$ cat src/rtl/cpu_pkg.sv
// Shared types and sizes for the CPU boot path: loader FSM states and data widths.
package cpu_pkg;

    localparam int unsigned MEMORY_SIZE_DEF = 32;
    localparam int unsigned WORD_W          = 16;
    localparam int unsigned BYTE_W          = 8;

    typedef enum logic [2:0] {
        WAIT_LEN,
        DATA_HI,
        DATA_LO,
        CSUM,
        DONE,
        ERR
    } loader_state_e;

endpackage

$ cat src/rtl/byte_pair_packer.sv
// Joins a high byte and a following low byte into one 16-bit word, emitted
// one cycle after the low byte with a single-cycle valid strobe.
module byte_pair_packer
    import cpu_pkg::*;
(
    input  logic              clk_i,
    input  logic              rst_i,
    input  logic [BYTE_W-1:0] data_i,
    input  logic              hi_we_i,
    input  logic              lo_we_i,
    output logic [WORD_W-1:0] word_o,
    output logic              word_valid_o
);

    logic [BYTE_W-1:0] hi_q, hi_d;
    logic [WORD_W-1:0] word_q, word_d;
    logic              valid_q, valid_d;

    always_comb begin
        hi_d    = hi_q;
        word_d  = word_q;
        valid_d = lo_we_i;
        if (hi_we_i) begin
            hi_d = data_i;
        end
        if (lo_we_i) begin
            word_d = {hi_q, data_i};
        end
    end

    always_ff @(posedge clk_i) begin
        if (rst_i) begin
            hi_q    <= '0;
            word_q  <= '0;
            valid_q <= 1'b0;
        end else begin
            hi_q    <= hi_d;
            word_q  <= word_d;
            valid_q <= valid_d;
        end
    end

    assign word_o       = word_q;
    assign word_valid_o = valid_q;

endmodule

$ cat src/rtl/prog_loader.sv
// Boot loader: takes a LEN-prefixed byte stream, writes 16-bit words to CPU memory
// and holds the CPU in reset until loaded. Define PROG_LOADER_CHECKSUM_EN for the trailing XOR byte.
module prog_loader
    import cpu_pkg::*;
#(
    parameter  int unsigned MEMORY_SIZE = MEMORY_SIZE_DEF,
    localparam int unsigned AW          = $clog2(MEMORY_SIZE)
) (
    input  logic              clk,
    input  logic              rst,
    input  logic [BYTE_W-1:0] in_data,
    input  logic              in_valid,
    output logic              in_ready,
    input  logic              reload,
    output logic              mem_we,
    output logic [AW-1:0]     mem_addr,
    output logic [WORD_W-1:0] mem_wdata,
    output logic              cpu_rst,
    output logic              load_done,
    output logic              load_error
);

    localparam logic [BYTE_W-1:0] MAX_LEN = BYTE_W'(MEMORY_SIZE);

    loader_state_e state_q, state_d;
    logic [AW:0]   len_q, len_d;
    logic [AW:0]   count_q, count_d;
    logic [AW:0]   count_inc;
    logic [AW-1:0] addr_q, addr_d;
    logic          cpu_rst_q, cpu_rst_d;
    logic          accept;
    logic          hi_we, lo_we;
`ifdef PROG_LOADER_CHECKSUM_EN
    logic [BYTE_W-1:0] csum_q, csum_d;
`endif

    assign in_ready  = (state_q != DONE) && (state_q != ERR);
    assign accept    = in_valid && in_ready;
    assign count_inc = count_q + 1'b1;

    always_comb begin
        state_d = state_q;
        len_d   = len_q;
        count_d = count_q;
        addr_d  = addr_q;
        hi_we   = 1'b0;
        lo_we   = 1'b0;
`ifdef PROG_LOADER_CHECKSUM_EN
        csum_d  = csum_q;
`endif
        // cpu_rst lags DONE by one cycle on entry but rises together with the reload
        cpu_rst_d = !((state_q == DONE) && !reload);

        case (state_q)
            WAIT_LEN: begin
                if (accept) begin
`ifdef PROG_LOADER_CHECKSUM_EN
                    csum_d = in_data;
`endif
                    if ((in_data == '0) || (in_data > MAX_LEN)) begin
                        state_d = ERR;
                    end else begin
                        len_d   = in_data[AW:0];
                        count_d = '0;
                        state_d = DATA_HI;
                    end
                end
            end
            DATA_HI: begin
                if (accept) begin
                    hi_we   = 1'b1;
`ifdef PROG_LOADER_CHECKSUM_EN
                    csum_d  = csum_q ^ in_data;
`endif
                    state_d = DATA_LO;
                end
            end
            DATA_LO: begin
                if (accept) begin
                    lo_we   = 1'b1;
                    addr_d  = count_q[AW-1:0];
                    count_d = count_inc;
`ifdef PROG_LOADER_CHECKSUM_EN
                    csum_d  = csum_q ^ in_data;
                    state_d = (count_inc == len_q) ? CSUM : DATA_HI;
`else
                    state_d = (count_inc == len_q) ? DONE : DATA_HI;
`endif
                end
            end
`ifdef PROG_LOADER_CHECKSUM_EN
            CSUM: begin
                if (accept) begin
                    state_d = (in_data == csum_q) ? DONE : ERR;
                end
            end
`endif
            DONE, ERR: begin
                if (reload) begin
                    state_d = WAIT_LEN;
                end
            end
            default: state_d = WAIT_LEN;
        endcase
    end

    always_ff @(posedge clk) begin
        if (rst) begin
            state_q   <= WAIT_LEN;
            len_q     <= '0;
            count_q   <= '0;
            addr_q    <= '0;
            cpu_rst_q <= 1'b1;
`ifdef PROG_LOADER_CHECKSUM_EN
            csum_q    <= '0;
`endif
        end else begin
            state_q   <= state_d;
            len_q     <= len_d;
            count_q   <= count_d;
            addr_q    <= addr_d;
            cpu_rst_q <= cpu_rst_d;
`ifdef PROG_LOADER_CHECKSUM_EN
            csum_q    <= csum_d;
`endif
        end
    end

    byte_pair_packer u_packer (
        .clk_i       (clk),
        .rst_i       (rst),
        .data_i      (in_data),
        .hi_we_i     (hi_we),
        .lo_we_i     (lo_we),
        .word_o      (mem_wdata),
        .word_valid_o(mem_we)
    );

    assign mem_addr   = addr_q;
    assign cpu_rst    = cpu_rst_q;
    assign load_done  = (state_q == DONE);
    assign load_error = (state_q == ERR);

endmodule

$ cat config.mk
export PLATFORM = asap7
export DESIGN_NAME = prog_loader
export DESIGN_NICKNAME = d
export VERILOG_FILES = /design/src/rtl/cpu_pkg.sv /design/src/rtl/byte_pair_packer.sv /design/src/rtl/prog_loader.sv
export SDC_FILE = /design/constraint.sdc
export NUM_CORES = 1
export LEC_CHECK = 0
export BUFFER_PORTS_ARGS = -buffer_cell BUFx2_ASAP7_75t_R
export CAP_MARGIN = 20
export CELL_PAD_IN_SITES_DETAIL_PLACEMENT = 0
export CELL_PAD_IN_SITES_GLOBAL_PLACEMENT = 1
export CORE_MARGIN = 1.2
export CORE_UTILIZATION = 45
export CORNER = TC
export DETAILED_ROUTE_END_ITERATION = 10
export PLACE_DENSITY = 0.78
export SETUP_SLACK_MARGIN = 2.0
export SYNTH_ARGS = -nofsm -noshare
export SYNTH_HDL_FRONTEND = slang
export SYNTH_SLANG_ARGS = --single-unit
$ cat constraint.sdc
# times in ps, capacitances in fF
create_clock -name clk -period 280 [get_ports clk]
set_input_delay 56 -clock clk [delete_from_list [all_inputs] [get_ports clk]]
set_output_delay 56 -clock clk [all_outputs]
set_load 1 [all_outputs]
Word level (Yosys, flattened, before mapping). Cells that the tools add are included. W data, S select, Z words.

Register bits after elaboration: 46. Logic and storage cells: 51. Input port bits: 12.

Reductions and logical operators: 14. Bitwise logic cells: 1. $lt $le $gt $ge: 1. Add/subtract/negate cells: 1. Equal/unequal tests: 12. Muxes and demuxes: 14.

Operators by type and width (number): $mux W3 (6); $mux W6 (3); $pmux W3 S4 (1); $pmux W6 S2 (1); $ne A2 B2 Y1 const B (5); $gt A8 B6 Y1 const B (1); $logic_not A8 Y1 (1); $reduce_and A4 Y1 (2); $add A6 B1 Y6 const B (1); $eq A3 B3 Y1 const B (2); $eq A6 B6 Y1 (1); $ne A3 B3 Y1 const B (2); $eq A3 B1 Y1 const B (1); $eq A3 B2 Y1 const B (1); $logic_and A1 B1 Y1 (3); $logic_not A3 Y1 (1); $mux W1 (3); $reduce_and A3 Y1 (1); $logic_not A1 Y1 (2); $reduce_and A2 Y1 (1); $reduce_bool A2 Y1 (1); $reduce_or A2 Y1 (1); $logic_or A1 B1 Y1 (1); $not A1 Y1 (1).

Depth between registers and ports, before layout. Gate-level depths: netlist of run 1.

Word-level depth: 5. Depth in mapped cells: 7. Gate-level depth less buffers: 5.

By module. A second synthesis of run 1 with hierarchy kept.

Cells, all modules: 249. Area total of the unflattened synthesis: 32.309 um^2.

By module, submodules not included: prog_loader (cells each 135, area each 17.423 um^2, times used 1, seq. area each 6.124 um^2); byte_pair_packer (cells each 114, area each 14.886 um^2, times used 1, seq. area each 7.290 um^2).

Worst setup path after synthesis of run 1. No wires, ideal clock.

Path type: register -> register. Start point: register count_q[2]. End point: register state_q[2]. Cell stages (with the launch flop): 6. Setup time: 21.1 ps. Clock period less this slack: 264.0 ps. Arrival: 242.9 ps. Path slack: 16.0 ps. Path buffers: 0. Data required time: 258.9 ps. Cell sequence: DFFHQNx1 > OR4x2 > NOR2x1 > XNOR2x2 > OR5x1 > OAI21x1.

Word-level cells in the longest chain between the ends: 5.

RTL lines: start, declared (line prog_loader.sv:27) `logic [AW:0] count_q, count_d;`; start signal, assigned (line prog_loader.sv:120) `count_q <= count_d;`; $add A6 B1 Y6 (line prog_loader.sv:39) `assign count_inc = count_q + 1'b1;`; $eq A6 B6 Y1 (line prog_loader.sv:87) `state_d = (count_inc == len_q) ? DONE : DATA_HI;`; $mux W3 (line prog_loader.sv:87); $mux W3 (line prog_loader.sv:79) `if (accept) begin`; $pmux W3 S4 (line prog_loader.sv:54) `case (state_q)`; end signal, assigned (line prog_loader.sv:118) `state_q <= state_d;`; end, declared (line prog_loader.sv:25) `loader_state_e state_q, state_d;`.

No other way between the ends. The select of a mux whose other input is x is not followed. A chain may end at the register's enable or synchronous reset.

Worst setup path after layout of run 1.
Start point: register state_q[1]. End point: output load_error.

Word-level cells in the longest chain between the ends: 1.

RTL lines: $eq A3 B3 Y1 (line prog_loader.sv:142) `assign load_error = (state_q == ERR);`; end, declared (line prog_loader.sv:20) `output logic load_error`.

No other way between the ends.

==> run_summary.xml, run 1 <==
<?xml version="1.0" encoding="UTF-8"?>
<metrics>
  <group name="yosys">
    <metric name="synth.most_common_cell" unit="">DFFHQNx1</metric>
    <metric name="post_synth_xor_area_fraction" unit="%">5.88</metric>
    <metric name="post-synth-top-area-fraction" unit="%">43.6</metric>
    <metric name="syn_std_cell_area" unit="um2">30.7</metric>
    <metric name="netlist_instances" unit="">231</metric>
    <metric name="synth_compound_gate_area_share" unit="%">24.3</metric>
    <metric name="synth-warning-count" unit="">1</metric>
    <metric name="yosys.area_share.adder" unit="%">0</metric>
    <metric name="async_flop_share" unit="%">0</metric>
    <metric name="ys_types" unit="">28</metric>
    <metric name="synth_comb_area_leader" unit="">compound AO/OA/AOI/OAI gates</metric>
    <metric name="ffs_latches_synth" unit="">46</metric>
    <metric name="post_synth_and_or_nand_nor_area_fraction" unit="%">17.1</metric>
    <metric name="library_cell_occupying_the_most_area_in_the_post_synthesis_netlist" unit="">DFFHQNx1</metric>
    <metric name="yosys_most_used_dff" unit="">DFFHQNx1</metric>
    <metric name="postSynthNetCount" unit="">243</metric>
    <metric name="synth-seq-area-share" unit="%">43.6</metric>
    <metric name="synthesis.area_per_instance" unit="um2">0.133</metric>
    <metric name="leading_post_synthesis_cells_by_cell_area" unit="">DFFHQNx1 44%, OA211x2 13%, NAND2x1 8.5%</metric>
    <metric name="yosys-top-cells-count" unit="">46 x DFFHQNx1, 35 x OA211x2, 32 x INVx1</metric>
  </group>
  <group name="cts">
    <metric name="htree_levels" unit="">2</metric>
    <metric name="cts_tree" unit="">built</metric>
    <metric name="clock_latency" unit="ps">57</metric>
    <metric name="cts-buffers-inserted" unit="">5</metric>
    <metric name="cts.root.buffer_cell" unit="">BUFx2</metric>
    <metric name="cts_hold_buffers" unit="">0</metric>
    <metric name="clkTransAtPathRegs" unit="ps">41</metric>
    <metric name="clock_tree.buffer_depth" unit="">2</metric>
    <metric name="numClockSinks" unit="">46</metric>
  </group>
  <group name="drt">
    <metric name="drt-initial-drc-count" unit="">58</metric>
    <metric name="num_vias" unit="">2124</metric>
    <metric name="drt_first_pass_iters" unit="">4</metric>
    <metric name="routedWlPerCell" unit="um">1.72</metric>
    <metric name="antenna_left" unit="">0</metric>
    <metric name="routed_wl" unit="um">578</metric>
    <metric name="drcViolationCount" unit="">0</metric>
    <metric name="post_drt_via_cell_ratio" unit="">6.32</metric>
  </group>
  <group name="placement">
    <metric name="routabilityCongestion" unit="">0.536</metric>
    <metric name="dpl_wire_length" unit="um">414</metric>
    <metric name="io_buffer_count" unit="">37</metric>
  </group>
  <group name="setup_path">
    <metric name="critical_path_source" unit="">state_q[1]</metric>
    <metric name="worstSetupPathType" unit="">flop to output port</metric>
    <metric name="timing.critical_path.arrival" unit="ps">212</metric>
    <metric name="critical_path.startpoint_type" unit="">flop</metric>
    <metric name="endpoint_kind_of_the_worst_setup_timing_path" unit="">output port</metric>
    <metric name="crit_path_max_fanout" unit="">7</metric>
    <metric name="critical_path_required" unit="ps">224</metric>
    <metric name="reg2reg_from" unit="">count_q[2]</metric>
  </group>
  <group name="global_routing">
    <metric name="use_m2" unit="%">14.7</metric>
    <metric name="use_m3" unit="%">11.5</metric>
    <metric name="globalRoute.busiestLayer" unit="">M2</metric>
    <metric name="grt_first_pass_wirelength" unit="um">914</metric>
    <metric name="groute.usage.overall" unit="%">6.33</metric>
    <metric name="first_global_vias" unit="">1955</metric>
    <metric name="pin_count_of_the_biggest_net_entering_global_routing" unit="">38</metric>
    <metric name="use_m4" unit="%">2.73</metric>
    <metric name="grt_overflow_total" unit="">0</metric>
  </group>
  <group name="layout">
    <metric name="antenna_cells_inserted" unit="">0</metric>
    <metric name="area.growth.synth_to_final" unit="%">17.7</metric>
    <metric name="ff_latch_area" unit="um2">13.4</metric>
    <metric name="final_layout_size_suffix_gt1_share" unit="%">45.7</metric>
    <metric name="n_fill_cell" unit="">360</metric>
    <metric name="design.final.nets" unit="">287</metric>
    <metric name="multiInputGateArea" unit="um2">14.5</metric>
  </group>
  <group name="sta">
    <metric name="actual_slew_at_the_worst_max_slew_pin" unit="ps">82.3</metric>
    <metric name="report.final.setup_viol" unit="">0</metric>
    <metric name="timing.max_slew.rel_slack" unit="%">74.3</metric>
    <metric name="time_the_final_worst_path_needs_with_i_o_delays_and_setup" unit="ps">268</metric>
    <metric name="report.final.hold_viol_count" unit="">0</metric>
    <metric name="fin_worst_skew" unit="ps">5.70</metric>
    <metric name="finalSetupTns" unit="ps">0</metric>
    <metric name="holdWs" unit="ps">17.1</metric>
    <metric name="final.period_utilization" unit="%">95.7</metric>
    <metric name="achievable-frequency" unit="MHz">3730</metric>
    <metric name="maxSlewViolCount" unit="">0</metric>
    <metric name="grt_setup_unrepaired" unit="">false</metric>
  </group>
  <group name="floorplanning">
    <metric name="starting_density_of_the_core" unit="%">46.2</metric>
    <metric name="dieWidth" unit="um">10.7</metric>
    <metric name="core-area" unit="um2">66.5</metric>
    <metric name="floorplan.die_area" unit="um2">114</metric>
    <metric name="ioPinCount" unit="">38</metric>
    <metric name="floorplan.rows" unit="">30</metric>
    <metric name="die_h" unit="um">10.7</metric>
  </group>
  <group name="hold_path">
    <metric name="holdCritPathClass" unit="">input pin to flop</metric>
    <metric name="timing.hold.worst.start" unit="">rst</metric>
  </group>
  <group name="run">
    <metric name="cap_violations" unit="">0</metric>
  </group>
  <group name="power_and_ir_drop">
    <metric name="p_leak" unit="uW">0.0361</metric>
    <metric name="power_per_cell_area" unit="mW/mm2">10000</metric>
    <metric name="vdd_ir_drop_max" unit="mV">3.37</metric>
  </group>
  <group name="run_status">
    <metric name="run_status" unit="">finished, final reports clean</metric>
  </group>
</metrics>
-- repair_timing --
item	4_1_cts	5_1_grt
setup buffers	0	1
gates resized for setup	0	3
endpoints found under the setup margin	0	3
-- stage by stage --
stage	cell area (um2)	setup WS [ps]	total power, uW	cells	util (%)
floorplan	30.7	16.0	252	231	-
finish	36.2	12.0	362	336	54.4
detailed placement	35.3	5.56	266	327	53.1
global placement	35.3	6.99	266	327	53.1
CTS	36.0	4.13	363	335	54.2
global route	36.2	3.35	371	336	54.4
-- worst paths after layout --
check,slack [ps],end,depth (start not counted)
worst max-delay path,12,load_error,3
worst min-delay path,17,state_q[1],2
worst max register to register,22,state_q[2],5
worst min register to register,75,mem_addr[2],2
-- power breakdown --
| group | internal [uW] | switching (uW) |
|---|---|---|
| clock network | 39.0 | 65.2 |
| logic | 25.2 | 26.9 |
| registers | 202 | 3.93 |
| total | 266 | 96.0 |
-- metal layers --
layer / vias to the layer above / wire length (um)
M7: - / 0
M3: 105 / 264
M1: 864 / -
M2: 1131 / 238
M4: 24 / 55
M5: 0 / 19
M6: 0 / 0
-- registers in the layout, summed over array words and instances (netlist names) --
name / flops
count_q: 6
cpu_rst: 1
len_q: 6
mem_addr: 5
state_q: 3
u_packer.hi_q: 8
u_packer.word_o: 16
u_packer.word_valid_o: 1
-- critical path: stages, from the launching register on --
cell and delay (ps):
DFFHQNx2 78, BUFx3 32, AND3x1 27, BUFx2 19
-- final cells by class --
cell class / count / share of cell area, %
inverters: 32 / 3.95
well taps: 60 / 4.84
clock inverters: 1 / 0.282
clock buffers: 7 / 1.77
multi-input cells: 136 / 40.1
flip-flops and latches: 46 / 37.1
repair buffers: 54 / 11.9
-- cell usage in the layout, fill, tap and decap left out, types with 3 or more instances in the layout --
master    instances
AND3x1            6
NAND2x1          30
OR4x1             3
XNOR2x2           6
BUFx2            43
AND2x2            5
OA21x2            8
OA211x2          35
DFFHQNx1         45
BUFx3            15
OR5x1             3
NOR2x1            5
XNOR2x1           3
AO21x1           15
INVx1            30
-- logic make-up after synthesis --
family | after synthesis
buffers and inverters | 49
AO/OA/AOI/OAI | 67
AND/OR/NAND/NOR | 58
flip-flops | 46
XOR/XNOR | 11
Power figures use the tool's default switching activity.
==> run 2: changes to the inputs <==
CORE_UTILIZATION = 37   (was 45)
PLACE_DENSITY = default   (was 0.78)
PLACE_DENSITY_LB_ADDON = 0.1   (was default)
==> run_summary.xml, run 2 (synthesis results as in run 1) <==
<?xml version="1.0" encoding="UTF-8"?>
<metrics>
  <group name="run_status">
    <metric name="run_status" unit="">finished, final reports clean</metric>
  </group>
  <group name="floorplanning">
    <metric name="ioPinCount" unit="">38</metric>
    <metric name="die_h" unit="um">11.5</metric>
    <metric name="floorplan.rows" unit="">33</metric>
    <metric name="starting_density_of_the_core" unit="%">38.0</metric>
    <metric name="floorplan.die_area" unit="um2">133</metric>
    <metric name="core-area" unit="um2">80.8</metric>
    <metric name="dieWidth" unit="um">11.5</metric>
  </group>
  <group name="placement">
    <metric name="io_buffer_count" unit="">37</metric>
    <metric name="dpl_wire_length" unit="um">445</metric>
    <metric name="number_of_placed_instances_taps_included" unit="">333</metric>
    <metric name="routabilityCongestion" unit="">0.549</metric>
  </group>
  <group name="power_and_ir_drop">
    <metric name="power_frac_seq" unit="%">56.4</metric>
    <metric name="power_frac_clock" unit="%">29.5</metric>
    <metric name="power_per_cell_area" unit="mW/mm2">10100</metric>
    <metric name="power.switching_fraction" unit="%">27.6</metric>
    <metric name="netSwitchingPower" unit="uW">101</metric>
    <metric name="p_int" unit="uW">264</metric>
    <metric name="combPwrFrac" unit="%">14.1</metric>
    <metric name="p_leak" unit="uW">0.0360</metric>
    <metric name="vdd_ir_drop_max" unit="mV">2.47</metric>
  </group>
  <group name="setup_path">
    <metric name="timing.critical_path.arrival" unit="ps">210</metric>
    <metric name="worstSetupPathType" unit="">flop to output port</metric>
    <metric name="critical_path.startpoint_type" unit="">flop</metric>
    <metric name="endpoint_kind_of_the_worst_setup_timing_path" unit="">output port</metric>
    <metric name="crit_path_max_fanout" unit="">5</metric>
    <metric name="critical_path_required" unit="ps">224</metric>
  </group>
  <group name="cts">
    <metric name="clock_latency" unit="ps">59</metric>
    <metric name="cts.root.buffer_cell" unit="">BUFx2</metric>
    <metric name="htree_levels" unit="">2</metric>
    <metric name="cts_tree" unit="">built</metric>
    <metric name="clkTransAtPathRegs" unit="ps">45</metric>
    <metric name="clock_tree.buffer_depth" unit="">2</metric>
    <metric name="numClockSinks" unit="">46</metric>
    <metric name="cts-buffers-inserted" unit="">5</metric>
  </group>
  <group name="hold_path">
    <metric name="holdCritPathClass" unit="">input pin to flop</metric>
  </group>
  <group name="sta">
    <metric name="time_the_final_worst_path_needs_with_i_o_delays_and_setup" unit="ps">266</metric>
    <metric name="finalSetupTns" unit="ps">0</metric>
    <metric name="timing.max_slew.rel_slack" unit="%">74.9</metric>
    <metric name="final.period_utilization" unit="%">94.9</metric>
    <metric name="achievable-frequency" unit="MHz">3760</metric>
    <metric name="report.final.hold_viol_count" unit="">0</metric>
    <metric name="maxSlewViolCount" unit="">0</metric>
    <metric name="report.final.setup_viol" unit="">0</metric>
    <metric name="grt_setup_unrepaired" unit="">true</metric>
    <metric name="actual_slew_at_the_worst_max_slew_pin" unit="ps">80.3</metric>
    <metric name="fin_worst_skew" unit="ps">6.60</metric>
  </group>
  <group name="drt">
    <metric name="wl_m2" unit="um">266</metric>
    <metric name="drcViolationCount" unit="">0</metric>
    <metric name="antenna_left" unit="">0</metric>
    <metric name="num_vias" unit="">2202</metric>
    <metric name="detailroute.wirelength.m3" unit="um">279</metric>
    <metric name="m4RoutedLength" unit="um">44</metric>
    <metric name="drt-initial-drc-count" unit="">62</metric>
    <metric name="routed_wl" unit="um">614</metric>
    <metric name="routedWlPerCell" unit="um">1.80</metric>
    <metric name="post_drt_via_cell_ratio" unit="">6.44</metric>
    <metric name="drt_first_pass_iters" unit="">2</metric>
  </group>
  <group name="run">
    <metric name="cap_violations" unit="">0</metric>
  </group>
  <group name="global_routing">
    <metric name="pin_count_of_the_biggest_net_entering_global_routing" unit="">40</metric>
    <metric name="groute.usage.overall" unit="%">5.74</metric>
    <metric name="grt_overflow_total" unit="">0</metric>
    <metric name="grt_first_pass_wirelength" unit="um">987</metric>
    <metric name="first_global_vias" unit="">2066</metric>
  </group>
  <group name="layout">
    <metric name="multiInputGateArea" unit="um2">14.5</metric>
    <metric name="finish.cell_count_without_fillers" unit="">342</metric>
    <metric name="area.growth.synth_to_final" unit="%">17.9</metric>
    <metric name="final_layout_size_suffix_gt1_share" unit="%">45.3</metric>
    <metric name="most_frequent_standard_cell_in_the_layout_excluding_fill_and_tap_cells" unit="">DFFHQNx1</metric>
    <metric name="most-common-layout-cells" unit="">45 x DFFHQNx1, 41 x BUFx2, 35 x OA211x2, 31 x INVx1, 30 x NAND2x1</metric>
    <metric name="antenna_cells_inserted" unit="">0</metric>
    <metric name="ff_latch_area" unit="um2">13.4</metric>
    <metric name="largest_reg_flops" unit="">16</metric>
    <metric name="design.final.nets" unit="">287</metric>
    <metric name="n_fill_cell" unit="">421</metric>
  </group>
</metrics>
## run 2: cell count changes in the layout (fill, tap and decap cells not counted), sizes merged
cell | before | now
BUF | 61 | 60
INV | 33 | 34
## run 2: path summary, 6_finish.rpt
check	startpoint	to	slack, ps	cells after the start
min	rst	state_q[1]	16	2
min reg2reg	u_packer.word_o[10]	u_packer.word_o[10]	75	2
max reg2reg	count_q[0]	state_q[2]	18	5
max	state_q[2]	load_done	14	4
## run 2: area by class of cell
| type | instances | area share (%) |
|---|---|---|
| tap | 66 | 5.31 |
| inverter | 32 | 3.90 |
| clock inverter | 2 | 0.523 |
| timing repair buffer | 54 | 11.6 |
| clock buffer | 6 | 1.57 |
| sequential | 46 | 37.0 |
| multi-input combinational | 136 | 40.1 |
## run 2: layer usage
layer  GRT usage [%]  share of wire, %  vias to the layer above
M4              1.99               7.2                       26
M5              2.18               3.9                        0
M1                 -                 -                      863
M7                 0                 0                        -
M6                 0                 0                        0
M2              13.1                43                     1216
M3              10.8                45                       97
## run 2: worst max-delay path, cell delays in order (launching register included)
cell and delay (ps):
DFFHQNx1 67, INVx1 18, BUFx3 24, AND3x1 25, BUFx2 19
## run 2: power groups by stage
stage	logic [uW]	clock network, uW	registers (uW)
floorplan	36.6	0	215
global placement	51.3	0	215
detailed placement	51.3	0	215
CTS	52.2	109	206
global route	54.6	115	206
finish	51.5	107	206
## run 2: repair_timing
item	4_1_cts	5_1_grt
endpoints found under the setup margin	2	3
hold buffers	0	0
gates resized for setup	1	2
setup buffers	1	1
pin swaps	0	0
## run 2: per-stage QoR
stage / instance area, um2 / utilization (%) / power, uW / setup WS, ps / hold slack (ps)
after global routing: 36.2 / 44.8 / 376 / 0.0607 / 14.2
after CTS: 36.2 / 44.8 / 367 / 3.19 / 13.6
final: 36.2 / 44.8 / 365 / 14.2 / 15.7
after global placement: 35.4 / 43.7 / 266 / 4.19 / 75.6
after detailed placement: 35.4 / 43.7 / 266 / 3.02 / 75.6
after floorplan: 30.7 / - / 252 / 16.0 / 69.4
